## config.mk

```make
export PLATFORM = ihp-sg13g2
export DESIGN_NAME = ahb_gpio_sequencer
export DESIGN_NICKNAME = d
export VERILOG_FILES = /design/src/rtl/ahb_gpio_sequencer.sv
export SDC_FILE = /design/constraint.sdc
export NUM_CORES = 1
export LEC_CHECK = 0
export BUFFER_PORTS_ARGS = -buffer_cell sg13g2_buf_2
export CELL_PAD_IN_SITES_DETAIL_PLACEMENT = 0
export CELL_PAD_IN_SITES_GLOBAL_PLACEMENT = 1
export CORE_MARGIN = 20
export CORE_UTILIZATION = 50
export DETAILED_ROUTE_END_ITERATION = 12
export GPL_ROUTABILITY_DRIVEN = 0
export PLACE_DENSITY = 0.93
export SYNTH_ARGS = -nofsm -noshare
export SYNTH_HDL_FRONTEND = slang
export SYNTH_SLANG_ARGS = --single-unit
```

## constraint.sdc

```tcl
create_clock -name HCLK -period 7 [get_ports HCLK]
set_clock_uncertainty 0.05 [all_clocks]
set_input_delay 2.1 -clock HCLK [delete_from_list [all_inputs] [get_ports HCLK]]
set_output_delay 2.1 -clock HCLK [all_outputs]
set_load 0.02 [all_outputs]
```

## src/rtl/ahb_gpio_sequencer.sv

```systemverilog
// ahb_gpio_sequencer
//   AHB-Lite zero-wait slave that steps a 16-bit GPIO output through a small
//   table of patterns. Each table entry is held for PERIOD+1 clock cycles.
//   A run either wraps back to entry 0 (LOOP) or stops and raises DONE.
//
// Ports
//   HCLK, HRESET        clock (rising edge) and asynchronous active-high reset
//   HSEL .. HWDATA      AHB-Lite slave inputs (HSIZE is ignored)
//   HRDATA, HREADYOUT   read data (valid in the data phase) and ready (always 1)
//   gpio_out            current pattern entry
//   gpio_oeb            output enables, active low (OEB register)
//   irq                 level interrupt, DONE & IRQ_EN
//
// Register map (byte offsets, HADDR[7:0])
//   0x00 CTRL   [0] EN  [1] LOOP  [2] IRQ_EN
//   0x04 STATUS [0] BUSY  [1] DONE (W1C)  [6:4] IDX
//   0x08 PERIOD
//   0x0C LEN    (entries used = LEN+1)
//   0x10 OEB
//   0x20+4*i PAT[i]
//
// Bus handshake: an address phase is taken when HSEL & HREADY & HTRANS[1].
// Its offset and direction are registered, and the access completes in the
// next cycle. Write data is committed on the edge that ends the data phase.
// Read data is driven combinationally during the data phase. HREADYOUT never
// stalls the bus.
module ahb_gpio_sequencer #(
  parameter int DEPTH    = 8,
  parameter int PERIOD_W = 16
) (
  input  logic        HCLK,
  input  logic        HRESET,
  input  logic        HSEL,
  input  logic        HREADY,
  input  logic        HWRITE,
  input  logic [1:0]  HTRANS,
  input  logic [2:0]  HSIZE,
  input  logic [31:0] HADDR,
  input  logic [31:0] HWDATA,
  output logic [31:0] HRDATA,
  output logic        HREADYOUT,
  output logic [15:0] gpio_out,
  output logic [15:0] gpio_oeb,
  output logic        irq
);

  localparam int IW = (DEPTH > 1) ? $clog2(DEPTH) : 1;

  typedef enum logic {IDLE = 1'b0, RUN = 1'b1} state_t;

  state_t              state_q, state_d;
  logic                dp_valid_q, dp_write_q;
  logic [5:0]          dp_addr_q;
  logic                ctrl_en_q, ctrl_loop_q, ctrl_irq_en_q, done_q;
  logic [PERIOD_W-1:0] period_q, cnt_q;
  logic [IW-1:0]       len_q, idx_q;
  logic [15:0]         oeb_q, gpio_q;
  logic [15:0]         pat_q [DEPTH];

  logic                wr, rd, wr_ctrl, wr_status, wr_period, wr_len, wr_oeb, wr_pat;
  logic                pat_hit, step_end;
  logic [IW-1:0]       pat_sel;
  logic                start, seq_adv, seq_wrap, seq_finish;
  logic [31:0]         rdata;
  logic                unused_ok;

  assign unused_ok = ^{HSIZE, HADDR[31:8], HADDR[1:0], HTRANS[0], HWDATA};

  // ---------------------------------------------------------------- bus phases
  always_ff @(posedge HCLK or posedge HRESET) begin
    if (HRESET) begin
      dp_valid_q <= 1'b0;
      dp_write_q <= 1'b0;
      dp_addr_q  <= '0;
    end else begin
      dp_valid_q <= HSEL & HREADY & HTRANS[1];
      if (HSEL & HREADY & HTRANS[1]) begin
        dp_write_q <= HWRITE;
        dp_addr_q  <= HADDR[7:2];
      end
    end
  end

  assign wr        = dp_valid_q & dp_write_q;
  assign rd        = dp_valid_q & ~dp_write_q;
  assign pat_hit   = (dp_addr_q[5:3] == 3'b001) && (int'(dp_addr_q[2:0]) < DEPTH);
  assign pat_sel   = dp_addr_q[IW-1:0];
  assign wr_ctrl   = wr && (dp_addr_q == 6'h00);
  assign wr_status = wr && (dp_addr_q == 6'h01);
  assign wr_period = wr && (dp_addr_q == 6'h02);
  assign wr_len    = wr && (dp_addr_q == 6'h03);
  assign wr_oeb    = wr && (dp_addr_q == 6'h04);
  assign wr_pat    = wr && pat_hit;

  // >= rather than == so that lowering PERIOD mid-step ends the step at once
  assign step_end  = (cnt_q >= period_q);

  // ------------------------------------------------------------------ FSM
  always_ff @(posedge HCLK or posedge HRESET) begin
    if (HRESET) state_q <= IDLE;
    else        state_q <= state_d;
  end

  // A CTRL write overrides sequencing: EN=1 (re)starts from entry 0 and
  // EN=0 stops, with gpio_out held and DONE untouched.
  always_comb begin
    state_d    = state_q;
    start      = 1'b0;
    seq_adv    = 1'b0;
    seq_wrap   = 1'b0;
    seq_finish = 1'b0;
    if (wr_ctrl) begin
      if (HWDATA[0]) begin
        state_d = RUN;
        start   = 1'b1;
      end else begin
        state_d = IDLE;
      end
    end else if (state_q == RUN && step_end) begin
      if (idx_q != len_q) begin
        seq_adv = 1'b1;
      end else if (ctrl_loop_q) begin
        seq_wrap = 1'b1;
      end else begin
        seq_finish = 1'b1;
        state_d    = IDLE;
      end
    end
  end

  // ------------------------------------------------------------ registers
  always_ff @(posedge HCLK or posedge HRESET) begin
    if (HRESET) begin
      ctrl_en_q     <= 1'b0;
      ctrl_loop_q   <= 1'b0;
      ctrl_irq_en_q <= 1'b0;
      done_q        <= 1'b0;
      period_q      <= '0;
      len_q         <= '0;
      oeb_q         <= 16'hFFFF;
    end else begin
      if (wr_ctrl) begin
        ctrl_en_q     <= HWDATA[0];
        ctrl_loop_q   <= HWDATA[1];
        ctrl_irq_en_q <= HWDATA[2];
      end else if (seq_finish) begin
        ctrl_en_q <= 1'b0;
      end
      // completion takes priority over a simultaneous W1C
      if (seq_finish)                 done_q <= 1'b1;
      else if (wr_status && HWDATA[1]) done_q <= 1'b0;
      if (wr_period) period_q <= HWDATA[PERIOD_W-1:0];
      // keeping only IW bits masks LEN to DEPTH-1
      if (wr_len)    len_q    <= HWDATA[IW-1:0];
      if (wr_oeb)    oeb_q    <= HWDATA[15:0];
    end
  end

  always_ff @(posedge HCLK or posedge HRESET) begin
    if (HRESET) begin
      for (int i = 0; i < DEPTH; i++) pat_q[i] <= '0;
    end else if (wr_pat) begin
      pat_q[pat_sel] <= HWDATA[15:0];
    end
  end

  // ------------------------------------------------------------- datapath
  always_ff @(posedge HCLK or posedge HRESET) begin
    if (HRESET) begin
      cnt_q  <= '0;
      idx_q  <= '0;
      gpio_q <= '0;
    end else begin
      if (start)                cnt_q <= '0;
      else if (state_q == RUN)  cnt_q <= step_end ? '0 : cnt_q + 1'b1;

      if (start || seq_wrap) begin
        idx_q  <= '0;
        gpio_q <= pat_q[0];
      end else if (seq_adv) begin
        idx_q  <= idx_q + 1'b1;
        gpio_q <= pat_q[idx_q + 1'b1];
      end
    end
  end

  // ------------------------------------------------------------- read mux
  always_comb begin
    rdata = '0;
    if (rd) begin
      case (dp_addr_q)
        6'h00:   rdata = {29'd0, ctrl_irq_en_q, ctrl_loop_q, ctrl_en_q};
        6'h01:   rdata = {25'd0, 3'(idx_q), 2'b00, done_q, (state_q == RUN)};
        6'h02:   rdata = 32'(period_q);
        6'h03:   rdata = 32'(len_q);
        6'h04:   rdata = {16'd0, oeb_q};
        default: if (pat_hit) rdata = {16'd0, pat_q[pat_sel]};
      endcase
    end
  end

  assign HRDATA    = rdata;
  assign HREADYOUT = 1'b1;
  assign gpio_out  = gpio_q;
  assign gpio_oeb  = oeb_q;
  assign irq       = done_q & ctrl_irq_en_q;

endmodule

```

==> run_results.csv, run 1 <==
group,metric,value,unit
cts,h-tree-depth,2,
detailed_routing,drc,0,
detailed_routing,vias,7501,
global_routing,antenna_found_initial,0,
placed_design,numPortBuffers,76,
setup_path,critical_path_class,"register to output port",
power,p_sw,0.660,mW
final_layout,final_cell_area,22500,sq um
floorplan,rows,52,
detailed_routing,wl_per_cell,38.7,microns
logic_synthesis,synth_top_area_frac,0.503,
global_routing,grt_overflow,0,
sta,slew_headroom,0.525,
power,ir_worst_vdd,0.00407,V
floorplan,die_area,58700,sq um
cts,cts_setup_buffers,0,
logic_synthesis,ys_ff_latch,210,
logic_synthesis,syn_area_per_cell,22.7,sq um
power,p_total,3.42,mW
setup_path,crit_required,4.85,ns
setup_path,worstPathArrival,2.15,ns
sta,rsz0062_at_grt,"false",
power,power.static_leakage,1240,nW
hold_path,holdPathStages,2,
floorplan,die_h,242,microns
setup_path,cp-end-kind,"output port",
run_status,status,"finished, final reports clean",
floorplan,die_x,242,microns
cts,postCtsHoldBufs,0,
cts,ctsRootBufferMaster,"buf_8",
logic_synthesis,seq_area_frac_synth,0.503,
detailed_routing,dr.pass1.iters,4,
final_layout,fin_nets,1113,
cts,clk_latency,0.30,ns
floorplan,core,39700,sq um
power,combinationalPowerShare,0.161,
global_routing,grt_max_degree,9,
placed_design,post_dp_cell_area,21100,sq um
placed_design,dp_slack,3.02,ns
hold_path,hold_path.class,"register to register",
power,power.density,152,nW/um^2
power,seqPwrFrac,0.547,
sta,setup-tns-final,0,ns
global_routing,grt_pass1_wl,60400,microns
setup_path,critPathMaxFanout,8,
sta,period_share,0.615,
logic_synthesis,synth_most_common_cell,"dfrbpq_1",
setup_path,reg2regPathDepth,9,
power,p_int,2.76,mW
detailed_routing,ant_nets,0,
sta,setup_ws,2.70,ns
logic_synthesis,yosysUniqueCellTypes,38,
power,sw_frac_of_total,0.193,
sta,max_freq,232,MHz
global_routing,grt_usage,0.0892,
setup_path,start_kind,"register",
placed_design,numPlacedInstances,1005,
power,pwr-share-clk,0.291,
flow_run,maxCapViolCount,0,
logic_synthesis,netlist_area,20500,sq um
detailed_routing,viasPerCell,7.22,
logic_synthesis,ys.flop_type,"dfrbpq_1",
logic_synthesis,ys_top_cells_by_area,"dfrbpq_1, mux2_1, mux4_1",
cts,clk_pin_slew,0.03,ns
sta,final.min_clock_period,4.30,ns
final_layout,num_antenna_cells,0,
sta,drv_slew,0,
sta,drv_fanout,0,
logic_synthesis,yosysTopAreaCell,"dfrbpq_1",
final_layout,drive_gt1_frac,0.123,
placed_design,post-dp-hpwl,30900,microns
final_layout,stdcell_count,1039,
cts,cts-buffers-inserted,32,
cts,cts_sinks,210,
sta,setup_viol,0,
floorplan,pin_count,140,
floorplan,tapCellCount,0,
global_routing,grt_pass1_vias,7880,
cts,cts.repair.resized,0,
logic_synthesis,synth_warnings,1,
final_layout,area_delta_synth_final,10.2,%
floorplan,start_util,0.515,
logic_synthesis,synth_common_cells,"dfrbpq_1, mux2_1, buf_1, mux4_1, nor2_1",
cts,cts_tree,"done",
sta,hold_violations,0,
cts,max-clock-path-buffers,3,
detailed_routing,drt_iter0_markers,368,
detailed_routing,wirelength,40200,microns
sta,tightest_slew,1.19,ns
logic_synthesis,synthCells,902,
==> final cells by class <==
class                   instances  area [sq um]
fillers                      1929         17200
inverters                      33           180
clock buffers                  34          1430
repair buffers                191          1520
multi-input cells             554          9000
flip-flops and latches        210         10300
tie cells                      17           123
==> path summary, 6_finish.rpt <==
check	startpoint	to	slack (ns)
setup / recovery	dp_addr_q[0]$_DFFE_PP0P_	HRDATA[8]	2.70
hold / removal	gpio_oeb[2]$_DFFE_PP1P_	gpio_oeb[2]$_DFFE_PP1P_	0.25
setup reg to reg	cnt_q[8]$_DFFE_PP0P_	gpio_out[10]$_DFFE_PP0P_	4.30
hold reg to reg	gpio_oeb[2]$_DFFE_PP1P_	gpio_oeb[2]$_DFFE_PP1P_	0.25
max in group asynchronous	HRESET	gpio_out[4]$_DFFE_PP0P_	3.43
min in group asynchronous	HRESET	pat_q[79]$_DFFE_PP0P_	2.05
==> power by group through the flow <==
stage	clock (mW)	sequential (mW)	combinational, mW
floorplan	0	1.88	0.424
global placement	0	1.88	0.541
detailed placement	0	1.88	0.551
CTS	0.996	1.87	0.554
global route	1.04	1.88	0.588
finish	0.995	1.87	0.551
==> worst max-delay path, stage by stage, from the launching register on <==
cell and delay [ns]:
dfrbpq_1 0.26, buf_1 0.29, buf_1 0.41, mux4_1 0.33
mux2_1 0.18, a221oi_1 0.21, nor2_1 0.07, buf_2 0.11
==> cell usage in the layout (no fill, tap or decap), types with 3 or more instances in the layout <==
master    count
a21oi_1      18
a221oi_1     17
a22oi_1       9
and2_1        5
buf_1       115
buf_16       29
buf_2        76
buf_8         5
dfrbpq_1    210
inv_1        33
mux2_1      209
mux2_2        9
mux4_1       62
nand2_1      33
nand2b_1     14
nand3_1      13
nand4_1       6
nor2_1       56
nor2b_1      11
nor2b_2       4
nor3_1        4
nor4_1        5
nor4_2        3
o21ai_1      43
tielo        16
xnor2_1      12
xor2_1        7
==> flip-flops by register name, summed over array words and instances, names as in the netlist <==
register,cells
dp_write_q,1
cnt_q,16
dp_addr_q,6
gpio_oeb,16
dp_valid_q,1
state_q,1
period_q,16
ctrl_irq_en_q,1
gpio_out,16
idx_q,3
ctrl_loop_q,1
len_q,3
done_q,1
pat_q,128
==> stage by stage <==
step           utilization  hold slack (ns)
2_1_floorplan            -            0.221
3_3_place_gp         0.531            0.239
3_5_place_dp         0.531            0.241
4_1_cts              0.568            0.249
5_1_grt              0.568            0.270
6_report             0.568            0.250
==> metal layers <==
metal   track usage  routed length, microns  share of wire  up-vias
Metal1            -                       -              -     3731
Metal2        0.220                   21100           0.53     3586
Metal3        0.142                   17800           0.44      182
Metal4      0.00335                    1260          0.031        2
Metal5            0                       1       0.000025        -
==> cell families (layout without fill, tap and decap cells) <==
logic type,count (synthesis),after routing,synth area share
simple gates,167,167,0.0721
xor+xnor,19,19,0.0135
other cells,2,17,0.000709
mux,280,280,0.309
buf+inv,136,258,0.0571
compound gates,88,88,0.0445
flops,210,210,0.503
Power figures use the tool's default switching activity.
==> inputs of run 2 (changes only) <==
Clock period 7 ns to 4.21 ns, I/O delays scaled along.
==> run_results.csv, run 2 (synthesis gave the netlist of run 1 again) <==
group,metric,value,unit
run_status,status,"finished, final reports clean",
detailed_routing,dr.pass1.iters,4,
cts,cts_sinks,210,
final_layout,seq_area,10300,sq um
floorplan,pin_count,140,
cts,postCtsHoldBufs,0,
setup_path,crit_buf_inv,3,
flow_run,maxCapViolCount,0,
global_routing,grt_pass1_vias,7983,
cts,ctsRootBufferMaster,"buf_8",
setup_path,crit_path_top_delay_cell,"buf_1",
power,power.density,252,nW/um^2
sta,period_share,0.808,
placed_design,post_dp_cell_area,21100,sq um
setup_path,critPathMaxFanout,8,
detailed_routing,metal3_length,17600,microns
setup_path,start_kind,"register",
setup_path,cp_common_cell,"buf_1",
final_layout,largest_register,"pat_q",
final_layout,fillCellCount,1914,
sta,setup-tns-final,0,ns
detailed_routing,ant_nets,0,
power,p_total,5.68,mW
sta,drv_slew,0,
final_layout,drive_gt1_frac,0.125,
hold_path,hold_path.class,"register to register",
detailed_routing,vias,7416,
cts,cts-buffers-inserted,32,
power,power.static_leakage,1250,nW
power,ir_worst_vdd,0.00397,V
floorplan,die_h,242,microns
cts,h-tree-depth,2,
global_routing,grt_usage,0.0899,
detailed_routing,viasPerCell,7.17,
cts,cts.repair.resized,0,
floorplan,start_util,0.515,
sta,setup_ws,0.809,ns
global_routing,grt_max_degree,9,
sta,max_freq,294,MHz
final_layout,area_delta_synth_final,9.98,%
cts,cts_tree,"done",
sta,setup_viol,0,
setup_path,slowest_delay,0.40,ns
floorplan,die_area,58700,sq um
sta,rsz0062_at_grt,"false",
placed_design,dp_slack,1.18,ns
floorplan,rows,52,
final_layout,final_common_cell,"dfrbpq_1",
setup_path,cp-end-kind,"output port",
detailed_routing,drc,0,
global_routing,grt_pass1_wl,60900,microns
setup_path,worstPathArrival,2.09,ns
floorplan,tapCellCount,0,
final_layout,fin_nets,1108,
sta,drv_fanout,0,
floorplan,core,39700,sq um
cts,clk_pin_slew,0.03,ns
setup_path,crit_chain,"buf_1, buf_1, mux4_1, mux2_1, a221oi_1, nor2_1, buf_2",
sta,slew_headroom,0.527,
sta,hold_violations,0,
cts,clk_latency,0.30,ns
detailed_routing,wl_per_cell,39.0,microns
sta,final.min_clock_period,3.40,ns
detailed_routing,metal4WireLength,1010,microns
global_routing,grt_overflow,0,
cts,max-clock-path-buffers,3,
final_layout,layout_common_cells,"dfrbpq_1, mux2_1, buf_1",
setup_path,critPathTopFamily,"buffers and inverters",
global_routing,antenna_found_initial,0,
placed_design,post-dp-hpwl,30500,microns
sta,tightest_slew,1.19,ns
detailed_routing,highest_layer,"Metal4",
setup_path,critical_path_class,"register to output port",
detailed_routing,drt-metal2-wl,21700,microns
final_layout,largest_register_ffs,128,
setup_path,crit_required,2.90,ns
detailed_routing,drt_iter0_markers,460,
final_layout,final_cell_area,22500,sq um
floorplan,die_x,242,microns
detailed_routing,wirelength,40400,microns
final_layout,multi_input_area,9000,sq um
final_layout,num_antenna_cells,0,
sta,whs,0.250,ns
placed_design,numPortBuffers,76,
cts,cts_setup_buffers,0,
==> run 2: final cells by class <==
| type | instances | area share |
|---|---|---|
| clock buffers | 34 | 0.0637 |
| inverters | 33 | 0.00806 |
| repair buffers | 186 | 0.0661 |
| tie cells | 17 | 0.00548 |
| flip-flops and latches | 210 | 0.457 |
| multi-input cells | 554 | 0.400 |
==> run 2: per-stage QoR <==
step / std cells / utilization
floorplan: 917 / -
global route: 1034 / 0.567
CTS: 1034 / 0.567
finish: 1034 / 0.567
detailed placement: 1000 / 0.531
global placement: 1000 / 0.531
==> run 2: final timing paths <==
check / startpoint / to / slack, ns / depth (start not counted)
max in group asynchronous: HRESET / gpio_oeb[2]$_DFFE_PP1P_ / 1.92 / 6
worst max register to register: dp_addr_q[2]$_DFFE_PP0P_ / gpio_out[5]$_DFFE_PP0P_ / 1.45 / 10
worst min register to register: gpio_oeb[1]$_DFFE_PP1P_ / gpio_oeb[1]$_DFFE_PP1P_ / 0.25 / 2
worst min-delay path: gpio_oeb[1]$_DFFE_PP1P_ / gpio_oeb[1]$_DFFE_PP1P_ / 0.25 / 2
min in group asynchronous: HRESET / pat_q[91]$_DFFE_PP0P_ / 1.39 / 3
worst max-delay path: dp_addr_q[0]$_DFFE_PP0P_ / HRDATA[8] / 0.81 / 7
==> run 2: routing by layer <==
layer / up-vias / global-route usage
Metal1: 3734 / -
Metal2: 3542 / 0.225
Metal3: 140 / 0.142
Metal4: 0 / 0.00156
Metal5: - / 0
==> run 2: power by group <==
group          internal, mW  switching [mW]
clock network          1.08           0.573
registers              2.98           0.135
logic                 0.526           0.386
==> run 2: tightest hold or removal path, cell delays in order, from the launching register on <==
cell and delay, ns:
dfrbpq_1 0.19, nand2_1 0.04, o21ai_1 0.04
==> inputs of run 3 (changes only) <==
Settings changed: ABC_AREA from default to 1, CORE_UTILIZATION 50 to 46, PLACE_DENSITY 0.93 to 0.92.
Clock period 4.21 ns to 3.34 ns, I/O delays scaled along.
==> run_results.csv, run 3 <==
group,metric,value,unit
run_status,status,"finished, final reports clean",
sta,tightest_slew,0.571,ns
floorplan,core,42500,sq um
cts,clk_pin_slew,0.03,ns
power,power.density,294,nW/um^2
final_layout,fin_util,0.531,
sta,rsz0062_at_grt,"false",
setup_path,slowest_delay,0.27,ns
detailed_routing,metal4WireLength,2870,microns
setup_path,start_kind,"register",
detailed_routing,drc,0,
sta,setup_ws,0.327,ns
detailed_routing,ant_nets,0,
cts,max-clock-path-buffers,3,
logic_synthesis,ys.flop_type,"dfrbpq_1",
cts,ctsRootBufferMaster,"buf_8",
cts,cts_tree,"done",
global_routing,grt_usage,0.102,
logic_synthesis,ys_top_cells_by_area,"dfrbpq_1, nand2_1, o21ai_1",
detailed_routing,dr.pass1.iters,5,
logic_synthesis,yosysTopAreaCell,"dfrbpq_1",
global_routing,grt_max_degree,9,
final_layout,largest_register_ffs,128,
final_layout,final_common_cell,"nand2_1",
cts,cts_sinks,210,
cts,clk_latency,0.31,ns
final_layout,fin_nets,1628,
detailed_routing,wirelength,48800,microns
floorplan,tapCellCount,0,
sta,drv_slew,0,
cts,h-tree-depth,2,
logic_synthesis,syn_area_per_cell,14.5,sq um
floorplan,die_h,249,microns
logic_synthesis,seq_area_frac_synth,0.514,
global_routing,grt_pass1_vias,10200,
logic_synthesis,synth_warnings,1,
setup_path,crit_required,2.29,ns
floorplan,die_area,61800,sq um
setup_path,critPathMaxFanout,7,
final_layout,num_antenna_cells,0,
global_routing,antenna_found_initial,0,
global_routing,grt_util_metal4,0.00277,
final_layout,drive_gt1_frac,0.0817,
detailed_routing,drt_iter0_markers,692,
setup_path,crit_path_top_delay_cell,"nor2_1",
power,power.static_leakage,1380,nW
detailed_routing,metal3_length,22500,microns
placed_design,post-dp-hpwl,37800,microns
floorplan,pin_count,140,
global_routing,grt-busiest-layer,"Metal2",
detailed_routing,drt-metal2-wl,23400,microns
cts,postCtsHoldBufs,0,
sta,setup_viol,0,
logic_synthesis,synthCells,1375,
logic_synthesis,synth_common_cells,"nand2_1, dfrbpq_1, o21ai_1, inv_1, buf_1",
logic_synthesis,yosysUniqueCellTypes,31,
flow_run,maxCapViolCount,0,
final_layout,area_delta_synth_final,12.9,%
final_layout,multi_input_area,8200,sq um
final_layout,largest_register,"pat_q",
final_layout,final_cell_area,22600,sq um
logic_synthesis,synth_most_common_cell,"nand2_1",
cts,cts-buffers-inserted,32,
cts,cts_setup_buffers,0,
sta,max_freq,332,MHz
sta,hold_violations,0,
sta,period_share,0.902,
global_routing,metal3_usage,0.169,
sta,setup-tns-final,0,ns
final_layout,layout_common_cells,"nand2_1, dfrbpq_1, o21ai_1",
global_routing,use_metal2,0.244,
sta,drv_fanout,0,
setup_path,crit_chain,"inv_1, nor2_1, buf_1, buf_1, a221oi_1, a21oi_1, o21ai_1, a21oi_1, buf_2",
floorplan,start_util,0.470,
detailed_routing,vias,10500,
logic_synthesis,netlist_area,20000,sq um
setup_path,critical_path_class,"register to output port",
placed_design,numPortBuffers,76,
setup_path,cp-end-kind,"output port",
power,ir_worst_vdd,0.00934,V
setup_path,worstPathArrival,1.96,ns
logic_synthesis,synth_top_area_frac,0.514,
global_routing,grt_overflow,0,
hold_path,hold_path.class,"register to register",
placed_design,dp_slack,0.687,ns
global_routing,grt_pass1_wl,72700,microns
floorplan,rows,54,
cts,cts.repair.resized,0,
sta,whs,0.236,ns
sta,slew_headroom,0.772,
detailed_routing,viasPerCell,6.76,
final_layout,seq_area,10300,sq um
floorplan,die_x,249,microns
placed_design,post_dp_cell_area,21100,sq um
final_layout,fillCellCount,2453,
logic_synthesis,ys_ff_latch,210,
detailed_routing,wl_per_cell,31.4,microns
sta,final.min_clock_period,3.01,ns
## run 3: cell count changes after synthesis, sizes merged, moves of 54 or more
cell,delta
a22oi,+78
inv,+87
mux2,-215
mux4,-62
nand2,+288
nand3,+54
o21ai,+134
## run 3: per-stage QoR
stage                     cells  total power [mW]
final                      1554              6.65
after global routing       1554              6.84
after CTS                  1554              6.62
after detailed placement   1520              4.55
after global placement     1520              4.51
after floorplan            1390              4.27
## run 3: report_power, final
group,switching [mW],internal [mW]
combinational,0.484,0.282
clock,0.733,1.36
sequential,0.188,3.59
## run 3: cell families after synthesis
family / synth area share
multiplexers: 0.00272
AND/OR/NAND/NOR: 0.237
other: 0.000726
flip-flops: 0.514
XOR/XNOR: 0.00435
AO/OA/AOI/OAI: 0.166
buffers and inverters: 0.0748
## run 3: final timing paths
check | endpoint | slack, ns | start | cells after the start
setup / recovery | HRDATA[1] | 0.33 | dp_addr_q[0]$_DFFE_PP0P_ | 9
hold / removal | gpio_oeb[14]$_DFFE_PP1P_ | 0.24 | gpio_oeb[14]$_DFFE_PP1P_ | 2
setup reg to reg | pat_q[32]$_DFFE_PP0P_ | 1.17 | dp_addr_q[2]$_DFFE_PP0P_ | 8
hold reg to reg | gpio_oeb[14]$_DFFE_PP1P_ | 0.24 | gpio_oeb[14]$_DFFE_PP1P_ | 2
max in group asynchronous | pat_q[49]$_DFFE_PP0P_ | 1.43 | HRESET | 5
min in group asynchronous | gpio_oeb[13]$_DFFE_PP1P_ | 1.14 | HRESET | 3
## run 3: worst max-delay path, delay by kind of cell (launching register included)
| kind | cells | cell delay [ns] |
|---|---|---|
| buffers and inverters | 4 | 0.68 |
| AOI/OAI and AO/OA | 4 | 0.49 |
| DFF | 1 | 0.21 |
| and+or+nand+nor | 1 | 0.27 |
## run 3: per-layer routing
metal	vias up	part of all wire
Metal2	4924	0.48
Metal4	8	0.059
Metal3	444	0.46
Metal5	-	0.00078
Metal1	5131	-
## run 3: area by class of cell
| cell class | count | area share |
|---|---|---|
| clock buffer | 34 | 0.0635 |
| inverter | 120 | 0.0293 |
| multi-input combinational | 935 | 0.363 |
| sequential | 210 | 0.456 |
| tie | 17 | 0.00546 |
| timing repair buffer | 238 | 0.0828 |
